--- config.mk ---
export PLATFORM = asap7
export DESIGN_NAME = case_decoder_pipe
export DESIGN_NICKNAME = d
export VERILOG_FILES = /design/src/rtl/case_decoder_pipe.sv
export SDC_FILE = /design/constraint.sdc
export NUM_CORES = 1
export LEC_CHECK = 0
export ABC_AREA = 1
export BUFFER_PORTS_ARGS = -buffer_cell BUFx4_ASAP7_75t_R
export CELL_PAD_IN_SITES_DETAIL_PLACEMENT = 1
export CELL_PAD_IN_SITES_GLOBAL_PLACEMENT = 1
export CORE_UTILIZATION = 46
export CORNER = BC
export CTS_CLUSTER_SIZE = 24
export DETAILED_ROUTE_END_ITERATION = 8
export PLACE_DENSITY_LB_ADDON = 0.3
export REMOVE_ABC_BUFFERS = 1
export SKIP_LAST_GASP = 1
export SLEW_MARGIN = 20
export SYNTH_ARGS = -nofsm -noshare
export SYNTH_HDL_FRONTEND = slang
export SYNTH_SLANG_ARGS = --single-unit
--- constraint.sdc ---
# times in ps, capacitances in fF
create_clock -name clk -period 230 [get_ports clk]
set_input_delay 23 -clock clk [delete_from_list [all_inputs] [get_ports clk]]
set_output_delay 23 -clock clk [all_outputs]
set_load 2 [all_outputs]
--- src/rtl/case_decoder_pipe.sv ---
// case_decoder_pipe
//   Decodes a stream of binary codes into one-hot words through a 2-entry
//   output FIFO. Each stored word carries a repeat tag that is set when its
//   code equals the previously accepted code. A saturating counter tracks
//   how many words have been delivered downstream.
//
// Ports
//   clk           rising-edge clock for all state
//   rst_n         asynchronous active-low reset
//   in_valid      upstream code valid
//   in_ready      a code can be accepted this cycle (occupancy < 2)
//   in            binary code, IN_W bits
//   out_valid     head of buffer holds a word
//   out_ready     downstream accepts the head word this cycle
//   onehot_out    one-hot decode of the head code (zero when empty)
//   repeat_flag   head code repeats the code accepted just before it
//   decode_count  delivered-word count, saturating at all ones
module case_decoder_pipe #(
  parameter  int IN_W  = 2,
  parameter  int CNT_W = 8,
  localparam int OUT_W = 1 << IN_W
) (
  input  logic             clk,
  input  logic             rst_n,
  input  logic             in_valid,
  output logic             in_ready,
  input  logic [IN_W-1:0]  in,
  output logic             out_valid,
  input  logic             out_ready,
  output logic [OUT_W-1:0] onehot_out,
  output logic             repeat_flag,
  output logic [CNT_W-1:0] decode_count
);

  logic [OUT_W-1:0] word_q [2];
  logic             rpt_q  [2];
  logic             rd_ptr;
  logic             wr_ptr;
  logic [1:0]       occ;
  logic [IN_W-1:0]  last_code;
  logic             last_vld;
  logic [CNT_W-1:0] count_q;

  logic [OUT_W-1:0] dec;
  logic             rpt_new;
  logic             push;
  logic             pop;

  // Full decode: every code value selects its own distinct output bit.
  always_comb begin
    dec = '0;
    for (int unsigned i = 0; i < OUT_W; i++) begin
      if (in == IN_W'(i)) dec[i] = 1'b1;
    end
  end

  assign rpt_new   = last_vld && (in == last_code);

  // Readiness comes from registered occupancy only, never from out_ready.
  assign in_ready  = (occ != 2'd2);
  assign out_valid = (occ != 2'd0);
  assign push      = in_valid && in_ready;
  assign pop       = out_valid && out_ready;

  assign onehot_out   = out_valid ? word_q[rd_ptr] : '0;
  assign repeat_flag  = out_valid ? rpt_q[rd_ptr]  : 1'b0;
  assign decode_count = count_q;

  always_ff @(posedge clk or negedge rst_n) begin
    if (!rst_n) begin
      for (int unsigned i = 0; i < 2; i++) begin
        word_q[i] <= '0;
        rpt_q[i]  <= 1'b0;
      end
      rd_ptr    <= 1'b0;
      wr_ptr    <= 1'b0;
      occ       <= 2'd0;
      last_code <= '0;
      last_vld  <= 1'b0;
      count_q   <= '0;
    end else begin
      if (push) begin
        word_q[wr_ptr] <= dec;
        rpt_q[wr_ptr]  <= rpt_new;
        wr_ptr         <= ~wr_ptr;
        last_code      <= in;
        last_vld       <= 1'b1;
      end
      if (pop) begin
        rd_ptr <= ~rd_ptr;
        if (count_q != '1) count_q <= count_q + 1'b1;
      end
      // With one entry, push+pop writes the slot rd_ptr advances onto,
      // so the new word becomes head while occupancy stays at one.
      case ({push, pop})
        2'b10:   occ <= occ + 2'd1;
        2'b01:   occ <= occ - 2'd1;
        default: occ <= occ;
      endcase
    end
  end

endmodule

After elaboration in Yosys (flattened, before gate mapping)
Cells that the tools add are included.

cells by class
  add/subtract/negate cells = 3
  magnitude comparators = 3
  mux-type cells = 19
  bitwise operators = 4
  reductions and logical operators = 8
  eq/ne operators = 8

operators with widths
  cell                 count
  $mux 4               5
  $mux 1               9
  $add 8x1->8 const B  1
  $bwmux 8             1
  $ne 8x8->1 const B   1
  $eq 2x2->1 const B   3
  $demux 4 s1          1
  $eq 2x1->1 const B   2
  $ge 2x2->1 const B   2
  $logic_and 1x1->1    4
  $not 1->2            2
  $pmux 2 s2           1
  $reduce_bool 2->1    2
  $add 2x1->2 const B  1
  $bwmux 2             1
  $eq 2x2->1           1
  $logic_not 2->1      1
  $lt 2x1->1 const B   1
  $ne 2x2->1 const B   1
  $not 1->1            2
  $reduce_and 2->1     1
  $sub 2x1->2 const B  1
  $demux 1 s1          1

word-level totals
  word-level logic and storage cells = 55
  input port bits = 6
  flip-flop bits (word level) = 25

Depth between registers and ports, before layout
Gate-level depths: netlist of run 1.

  depth in word-level cells = 6
  gate-level depth with buffers = 6
  mapped depth without buffers = 6

Worst setup path before layout of run 1
Ideal clock, no wire load.

  kind = register to register
  start = register occ[0]
  end = register count_q[0], in the netlist decode_count[0]
  stages on the path, launching flop included = 6
  arrival = 154.8 ps
  setup slack = 60.5 ps
  setup time = 14.7 ps
  required time = 215.3 ps
  path buffers = 0
  path through = DFFASRHQNx1 -> NAND2x2 -> NAND2x2 -> INVx1 -> OAI21x1 -> XOR2x2

between the ends
  word-level cells in the longest chain between the ends = 3

RTL lines
  what                               RTL line  source
  start, declared                    39        logic [1:0] occ;
  start signal, assigned             96        2'b10: occ <= occ + 2'd1;
  start signal, assigned             97        2'b01: occ <= occ - 2'd1;
  $reduce_bool 2->1                  61        assign out_valid = (occ != 2'd0);
  via out_valid                      28        output logic out_valid,
  $logic_and 1x1->1                  63        assign pop = out_valid && out_ready;
  $reduce_and 2->1 (no source line)  n/a
  end signal, assigned               91        if (count_q != '1) count_q <= count_q + 1'b1;
  end, declared                      42        logic [CNT_W-1:0] count_q;

The timed path passes the listed nets, and every way through them passes these cells.
A chain may end at the register's enable or synchronous reset.

Worst setup path in the final report of run 1
  start = register occ[0]
  end = output onehot_out[0]

between the ends
  word-level cells in the longest chain between the ends = 2

RTL lines
  what               RTL line  source
  $reduce_bool 2->1  61
  $mux 4             65        assign onehot_out = out_valid ? word_q[rd_ptr] : '0;
  end, declared      30        output logic [OUT_W-1:0] onehot_out,

No other way between the ends.

==> impl_metrics.ini, run 1 <==
[clock_network]
clock_latency_ps = 37
cts_inserted_buffers = 3
cts.repair.resized = 0
max-clock-path-buffers = 2
cts_setup_buffers = 0
cts.sinks = 25
clk_pin_slew_ps = 31
cts_tree = done
ctsRootBufferMaster = BUFx2
htreeDepth = 1
postCtsHoldBufs = 1

[route]
drc = 0
wl_m2_um = 124
vias_per_cell = 5.56
dr_wl_m4_um = 19
drt_iter0_drc = 26
avgRoutedWirePerCell_um = 1.45
wl_m3_um = 184
postRouteAntennaNets = 0
dr.pass1.iters = 3
totalWireLength_um = 342
vias = 1312

[timing]
fin_ws_ps = 10.4
max_freq_mhz = 4550
tns_ps = 0
min_period_over_period = 0.955
worst_pin_slew_ps = 56.8
finalHoldViolCount = 0
rsz0062_at_grt = no
final-setup-viol-count = 0
period_needed_ps = 220
clock_skew_ps = 3.75
slew_violations = 0
slew_headroom = 0.823

[setup_path]
crit_slowest_cell = DFFASRHQNx1
slowest_delay_ps = 63
endpoint_kind = output pin
cp_top_family = flip-flops
cp_max_fo = 6
worstPathCellList = NAND2x2 > INVx1 > AO21x1 > AOI21x1 > BUFx4
critPathBufInv = 2
worst_setup_path_start_kind = flip-flop
worstPathRequired_ps = 207
path_class = flip-flop to output pin
worstPathArrival_ps = 197

[run]
cap_viol_max_count = 0

[final_layout]
num_antenna_cells = 0
register_area_um2 = 9.48
layout-drive-gt1-share = 0.282
nets = 195
syn_to_final_growth_pct = 23.2
fillers = 316
multiInputGateArea_um2 = 10.1

[logic_synthesis]
synth_commonest_cells = DFFASRHQNx1, NAND2x1, INVx1
ys_ff_latch = 25
seq_area_frac_synth = 0.459
netlist_area_um2 = 20.6
synth_cells = 140
syn_area_per_cell_um2 = 0.147
synth_top_area_frac = 0.459
synth_warnings = 1
synth.most_common_cell = DFFASRHQNx1
yosys.area.top_type = DFFASRHQNx1
ys_async_sr_fraction = 1.00
synth_ff_type = DFFASRHQNx1
yosysUniqueCellTypes = 21
synth_area_leaders = DFFASRHQNx1, NAND2x1, OAI21x1

[hold_path]
hold_class = input pin to asynchronous set/reset pin

[grt]
grt_pass1_wl_um = 582
grt_pass1_vias = 1304
grt_max_degree = 26
grt_overflow = 0
grt_usage = 0.0593

[die]
die_area_um2 = 75.7
fp.dieH_um = 8.70
row_count = 24
core_um2 = 43.0
chipWidth_um = 8.70
start_util = 0.480
ioPinCount = 21

[placement]
dpl.hpwl_um = 275
gp_congestion = 0.488
io_buffers = 20
place_ws_ps = 51.7

[status]
status = complete, no violations

[power]
p_leak_nw = 12.4
max-vdd-ir-drop_mv = 4.70
p_per_area_nw_per_um2 = 36600
-- placed cells by master, fill, tap and decap left out --
master and instances:
TIEHIx1 25, OAI21x1 12, XOR2x2 7, BUFx2 5, OR3x1 1, NAND2x2 4, NOR2x1 10, INVx4 1
OA21x2 7, AND2x2 4, AOI21x1 10, AND3x1 1, NOR2x2 3, DFFASRHQNx1 25, NAND3x1 2, NAND2x1 22
NOR3x1 1, XNOR2x2 2, OR4x1 1, INVx1 20, BUFx4 20, AO21x1 5
-- through the flow --
stage / instance area [um2] / total power, mW / util / hold WS (ps) / instances
after floorplan: 21.6 / 0.727 / - / 6.10 / 163
after global placement: 25.1 / 0.858 / 0.582 / 31.6 / 231
after CTS: 25.4 / 0.939 / 0.591 / 0.662 / 236
after detailed placement: 25.1 / 0.869 / 0.582 / 31.9 / 231
after global routing: 25.4 / 0.966 / 0.591 / 0.365 / 236
final: 25.4 / 0.930 / 0.591 / 0.508 / 236
-- flip-flops by register name (all words and copies together), names as in the netlist --
name	flops
decode_count	8
word_q	8
last_code	2
occ	2
rpt_q	2
last_vld	1
rd_ptr	1
wr_ptr	1
-- where the power goes --
| part | total [mW] | internal [mW] | switching (mW) |
|---|---|---|---|
| Combinational | 0.503 | 0.251 | 0.253 |
| Sequential | 0.355 | 0.266 | 0.0890 |
| Clock | 0.0719 | 0.0234 | 0.0485 |
-- worst paths after layout --
check,start,to,slack [ps],depth (start not counted)
max reg2reg,occ[0]$_DFFE_PN0P_,decode_count[0]$_DFFE_PN0P_,48,5
min,rst_n,decode_count[1]$_DFFE_PN0P_,0.5,2
min in group clk,in[0],last_code[0]$_DFFE_PN0P_,6,2
min reg2reg,word_q[1]$_DFFE_PN0P_,word_q[1]$_DFFE_PN0P_,38,1
max,occ[0]$_DFFE_PN0P_,onehot_out[0],10,5
max in group asynchronous,rst_n,rpt_q[1]$_DFFE_PN0P_,214,2
-- kinds of logic (layout without fill, tap and decap cells) --
family          after synthesis  after routing  synth area share
simple gates                 49             49             0.239
compound gates               34             34             0.180
flops                        25             25             0.459
buf+inv                      22             46            0.0501
xor+xnor                      9              9            0.0699
other cells                   1             25           0.00212
-- routing by layer --
layer  track usage  share of wire  vias to the layer above
M1               -              -                      508
M2           0.124           0.36                      732
M3           0.126           0.54                       51
M4          0.0135          0.056                       21
M5          0.0238          0.041                        0
M6               0              0                        0
M7               0              0                        -
-- layout make-up --
class / instances / share of cell area
clock buffer: 4 / 0.0115
multi-input combinational: 92 / 0.397
sequential: 25 / 0.373
tie: 25 / 0.0430
tap: 48 / 0.0550
timing repair buffer: 21 / 0.0831
inverter: 21 / 0.0378
Power figures use the tool's default switching activity.
==> inputs of run 2 (changes only) <==
CORE_UTILIZATION = 30   (was 46)
==> impl_metrics.ini, run 2 (synthesized netlist as in run 1, its figures left out) <==
[timing]
min_period_over_period = 0.951
tns_ps = 0
rsz0062_at_grt = no
period_needed_ps = 219
clock_skew_ps = 2.87
fin_ws_ps = 11.2
slew_violations = 0
worst_pin_slew_ps = 48.2
final-setup-viol-count = 0
finalHoldViolCount = 0
slew_headroom = 0.849
max_freq_mhz = 4570

[placement]
placed_cells = 244
io_buffers = 20
gp_congestion = 0.514
place_ws_ps = 52.2
dpl.hpwl_um = 294

[route]
totalWireLength_um = 364
drt_iter0_drc = 34
drc = 0
vias = 1312
dr.pass1.iters = 3
postRouteAntennaNets = 0
vias_per_cell = 5.23
avgRoutedWirePerCell_um = 1.45

[die]
start_util = 0.308
die_area_um2 = 106
chipWidth_um = 10.3
ioPinCount = 21
row_count = 30
fp.dieH_um = 10.3
core_um2 = 66.9

[setup_path]
worstPathArrival_ps = 196
worstPathRequired_ps = 207
endpoint_kind = output pin
worst_setup_path_start_kind = flip-flop
slowest_delay_ps = 63
crit_slowest_cell = DFFASRHQNx1
critPathBufInv = 2
cp_max_fo = 6
worstPathCellList = NAND2x2 > INVx1 > AO21x1 > AOI21x1 > BUFx4
path_class = flip-flop to output pin
cp_top_family = flip-flops

[final_layout]
final_cells = 251
mostFrequentLayoutCells = DFFASRHQNx1, TIEHIx1, NAND2x1
syn_to_final_growth_pct = 26.0
num_antenna_cells = 0
nets = 198
layout-drive-gt1-share = 0.293

[power]
max-vdd-ir-drop_mv = 4.89
p_leak_nw = 12.5
p_per_area_nw_per_um2 = 36100

[grt]
grt_overflow = 0
grt_pass1_wl_um = 621
grt_pass1_vias = 1373
grt_max_degree = 25
grt_usage = 0.0441

[clock_network]
max-clock-path-buffers = 2
ctsRootBufferMaster = BUFx2
cts_tree = done
cts_setup_buffers = 0
cts_inserted_buffers = 3
cts.sinks = 25
htreeDepth = 1
clk_pin_slew_ps = 31
clock_latency_ps = 37

[status]
status = complete, no violations

[run]
cap_viol_max_count = 0

[hold_path]
hold_class = input pin to flip-flop
run 2: path summary, 6_finish.rpt:
check | startpoint | endpoint | slack (ps) | depth (start not counted)
worst max-delay path | occ[0]$_DFFE_PN0P_ | onehot_out[0] | 11 | 5
min in group asynchronous | rst_n | decode_count[3]$_DFFE_PN0P_ | 10 | 3
worst min-delay path | in[0] | last_code[0]$_DFFE_PN0P_ | 6 | 2
worst min register to register | last_vld$_DFFE_PN0P_ | last_vld$_DFFE_PN0P_ | 38 | 1
max in group asynchronous | rst_n | decode_count[4]$_DFFE_PN0P_ | 183 | 4
worst max register to register | occ[0]$_DFFE_PN0P_ | decode_count[0]$_DFFE_PN0P_ | 49 | 5
run 2: per-layer routing:
layer	global-route usage	up-vias	routed length, um
M3	0.0989	39	197
M5	0.0101	0	8
M2	0.0886	747	139
M4	0.0146	12	18
M6	0	0	0
M1	-	514	-
M7	0	-	0
run 2: metrics by stage:
stage               total power, mW  area, um2  hold slack [ps]   util
floorplan                     0.727       21.6             6.10      -
finish                        0.938       26.0             6.02  0.389
global placement              0.868       25.5             32.4  0.381
CTS                           0.949       26.0             5.21  0.389
detailed placement            0.876       25.5             32.2  0.381
global route                  0.976       26.0             4.84  0.389
run 2: area by class of cell:
| class | instances | area, um2 |
|---|---|---|
| fill | 405 | 40.9 |
| timing repair buffer | 24 | 2.35 |
| inverter | 21 | 0.962 |
| clock buffer | 4 | 0.292 |
| sequential | 25 | 9.48 |
| multi-input combinational | 92 | 10.1 |
| tap | 60 | 1.75 |
| tie | 25 | 1.09 |
run 2: timing repair:
item / CTS / global route
resized for setup: 0 / 0
hold endpoints to repair: 25 / 0
hold buffers: 3 / 0
run 2: worst reg2reg max path, stage by stage (launching register included):
cell	delay (ps)
DFFASRHQNx1	63
NAND2x2	27
NAND2x2	18
INVx1	17
OAI21x1	17
XOR2x2	28
run 2: where the power goes:
| part | switching (mW) | internal, mW |
|---|---|---|
| Sequential | 0.0814 | 0.266 |
| Clock | 0.0502 | 0.0234 |
| Combinational | 0.263 | 0.255 |
| Total | 0.394 | 0.544 |
==> inputs of run 3 (changes only) <==
CORE_ASPECT_RATIO = 1.2   (was unset)
==> impl_metrics.ini, run 3 (synthesized netlist as in run 1, its figures left out) <==
[status]
status = complete, no violations

[grt]
grt_usage = 0.0488
grt_pass1_wl_um = 646
grt_max_degree = 18
grt_overflow = 0
grt_pass1_vias = 1377

[timing]
worst_pin_slew_ps = 46.2
finalHoldViolCount = 0
tns_ps = 0
final-setup-viol-count = 0
period_needed_ps = 218
clock_skew_ps = 3.82
max_freq_mhz = 4600
slew_violations = 0
slew_headroom = 0.856
min_period_over_period = 0.946
rsz0062_at_grt = no

[setup_path]
worstPathArrival_ps = 195
reg2reg_to = decode_count[0]$_DFFE_PN0P_
reg2reg_from = occ[1]$_DFFE_PN0P_
critPathCapture = onehot_out[3]
critPathLaunch = occ[1]$_DFFE_PN0P_
worstPathRequired_ps = 207
endpoint_kind = output pin
reg2reg_depth = 5
path_class = flip-flop to output pin
worst_setup_path_start_kind = flip-flop
r2r_slack_ps = 51
cp_max_fo = 6

[die]
fp.dieH_um = 11.1
chipWidth_um = 9.57
core_um2 = 66.9
start_util = 0.309
die_area_um2 = 106
row_count = 33
ioPinCount = 21

[placement]
gp_congestion = 0.551
placed_cells = 250
dpl.hpwl_um = 298
io_buffers = 20
placed_area_um2 = 25.7

[final_layout]
fin_area_um2 = 26.4
num_antenna_cells = 0
fin_util = 0.395
layout-drive-gt1-share = 0.297
nets = 199
mostFrequentLayoutCells = DFFASRHQNx1, TIEHIx1, NAND2x1
syn_to_final_growth_pct = 28.0
final_cells = 258

[route]
postRouteAntennaNets = 0
wl_m2_um = 144
wl_m3_um = 200
dr.pass1.iters = 3
vias = 1321
drt_iter0_drc = 26
totalWireLength_um = 381
vias_per_cell = 5.12
drc = 0
topRoutingLayerUsed = M5
dr_wl_m4_um = 24
avgRoutedWirePerCell_um = 1.48

[clock_network]
clk_pin_slew_ps = 34
cts.sinks = 25
cts_tree = done
clock_latency_ps = 38
cts_inserted_buffers = 3
cts.repair.resized = 0
ctsRootBufferMaster = BUFx2
htreeDepth = 1
max-clock-path-buffers = 2

[run]
cap_viol_max_count = 0

[power]
p_leak_nw = 12.8
max-vdd-ir-drop_mv = 4.96
p_per_area_nw_per_um2 = 36700
power_mw = 0.970

[hold_path]
hold_class = input pin to flip-flop
-- run 3: power by group --
part / internal (mW) / switching [mW]
sequential: 0.266 / 0.0770
combinational: 0.259 / 0.268
clock: 0.0475 / 0.0533
-- run 3: worst min-delay path by stage --
stage                from                     endpoint  slack, ps  cells after the start
finish              in[0]     last_code[0]$_DFFE_PN0P_          5                      2
global route        in[0]     last_code[0]$_DFFE_PN0P_          3                      2
CTS                 in[0]     last_code[0]$_DFFE_PN0P_          4                      2
detailed placement  rst_n  decode_count[7]$_DFFE_PN0P_         32                      1
global placement    rst_n  decode_count[7]$_DFFE_PN0P_         32                      1
floorplan           rst_n  decode_count[0]$_DFFE_PN0P_          6                      0
-- run 3: cell type report --
type	count	area, um2
Inverter	21	0.962
Fill cell	407	40.4
Clock buffer	4	0.452
Tie cell	25	1.09
Timing Repair Buffer	25	2.43
Sequential cell	25	9.48
Tap cell	66	1.92
Multi-Input combinational cell	92	10.1
-- run 3: timing repair --
item	CTS	global route
hold buffers	3	0
setup buffers	0	1
endpoints found under the hold margin	25	0
endpoints found under the setup margin	0	4
-- run 3: metrics by stage --
stage	hold WS, ps	worst slack, ps
after floorplan	6.10	60.5
after global placement	32.3	55.7
after detailed placement	32.2	52.7
after CTS	4.11	5.34
after global routing	3.43	3.63
final	4.57	12.4
-- run 3: critical path, cell delays in order, from the launching register on --
cell and delay (ps):
DFFASRHQNx1 61, NAND2x2 25, INVx1 19, AO21x1 21
AOI21x1 9, BUFx4 20
-- run 3: routing by layer --
metal	global-route usage	vias up
M1	-	516
M3	0.105	48
M6	0	0
M7	0	-
M4	0.0154	10
M2	0.0959	747
M5	0.0196	0
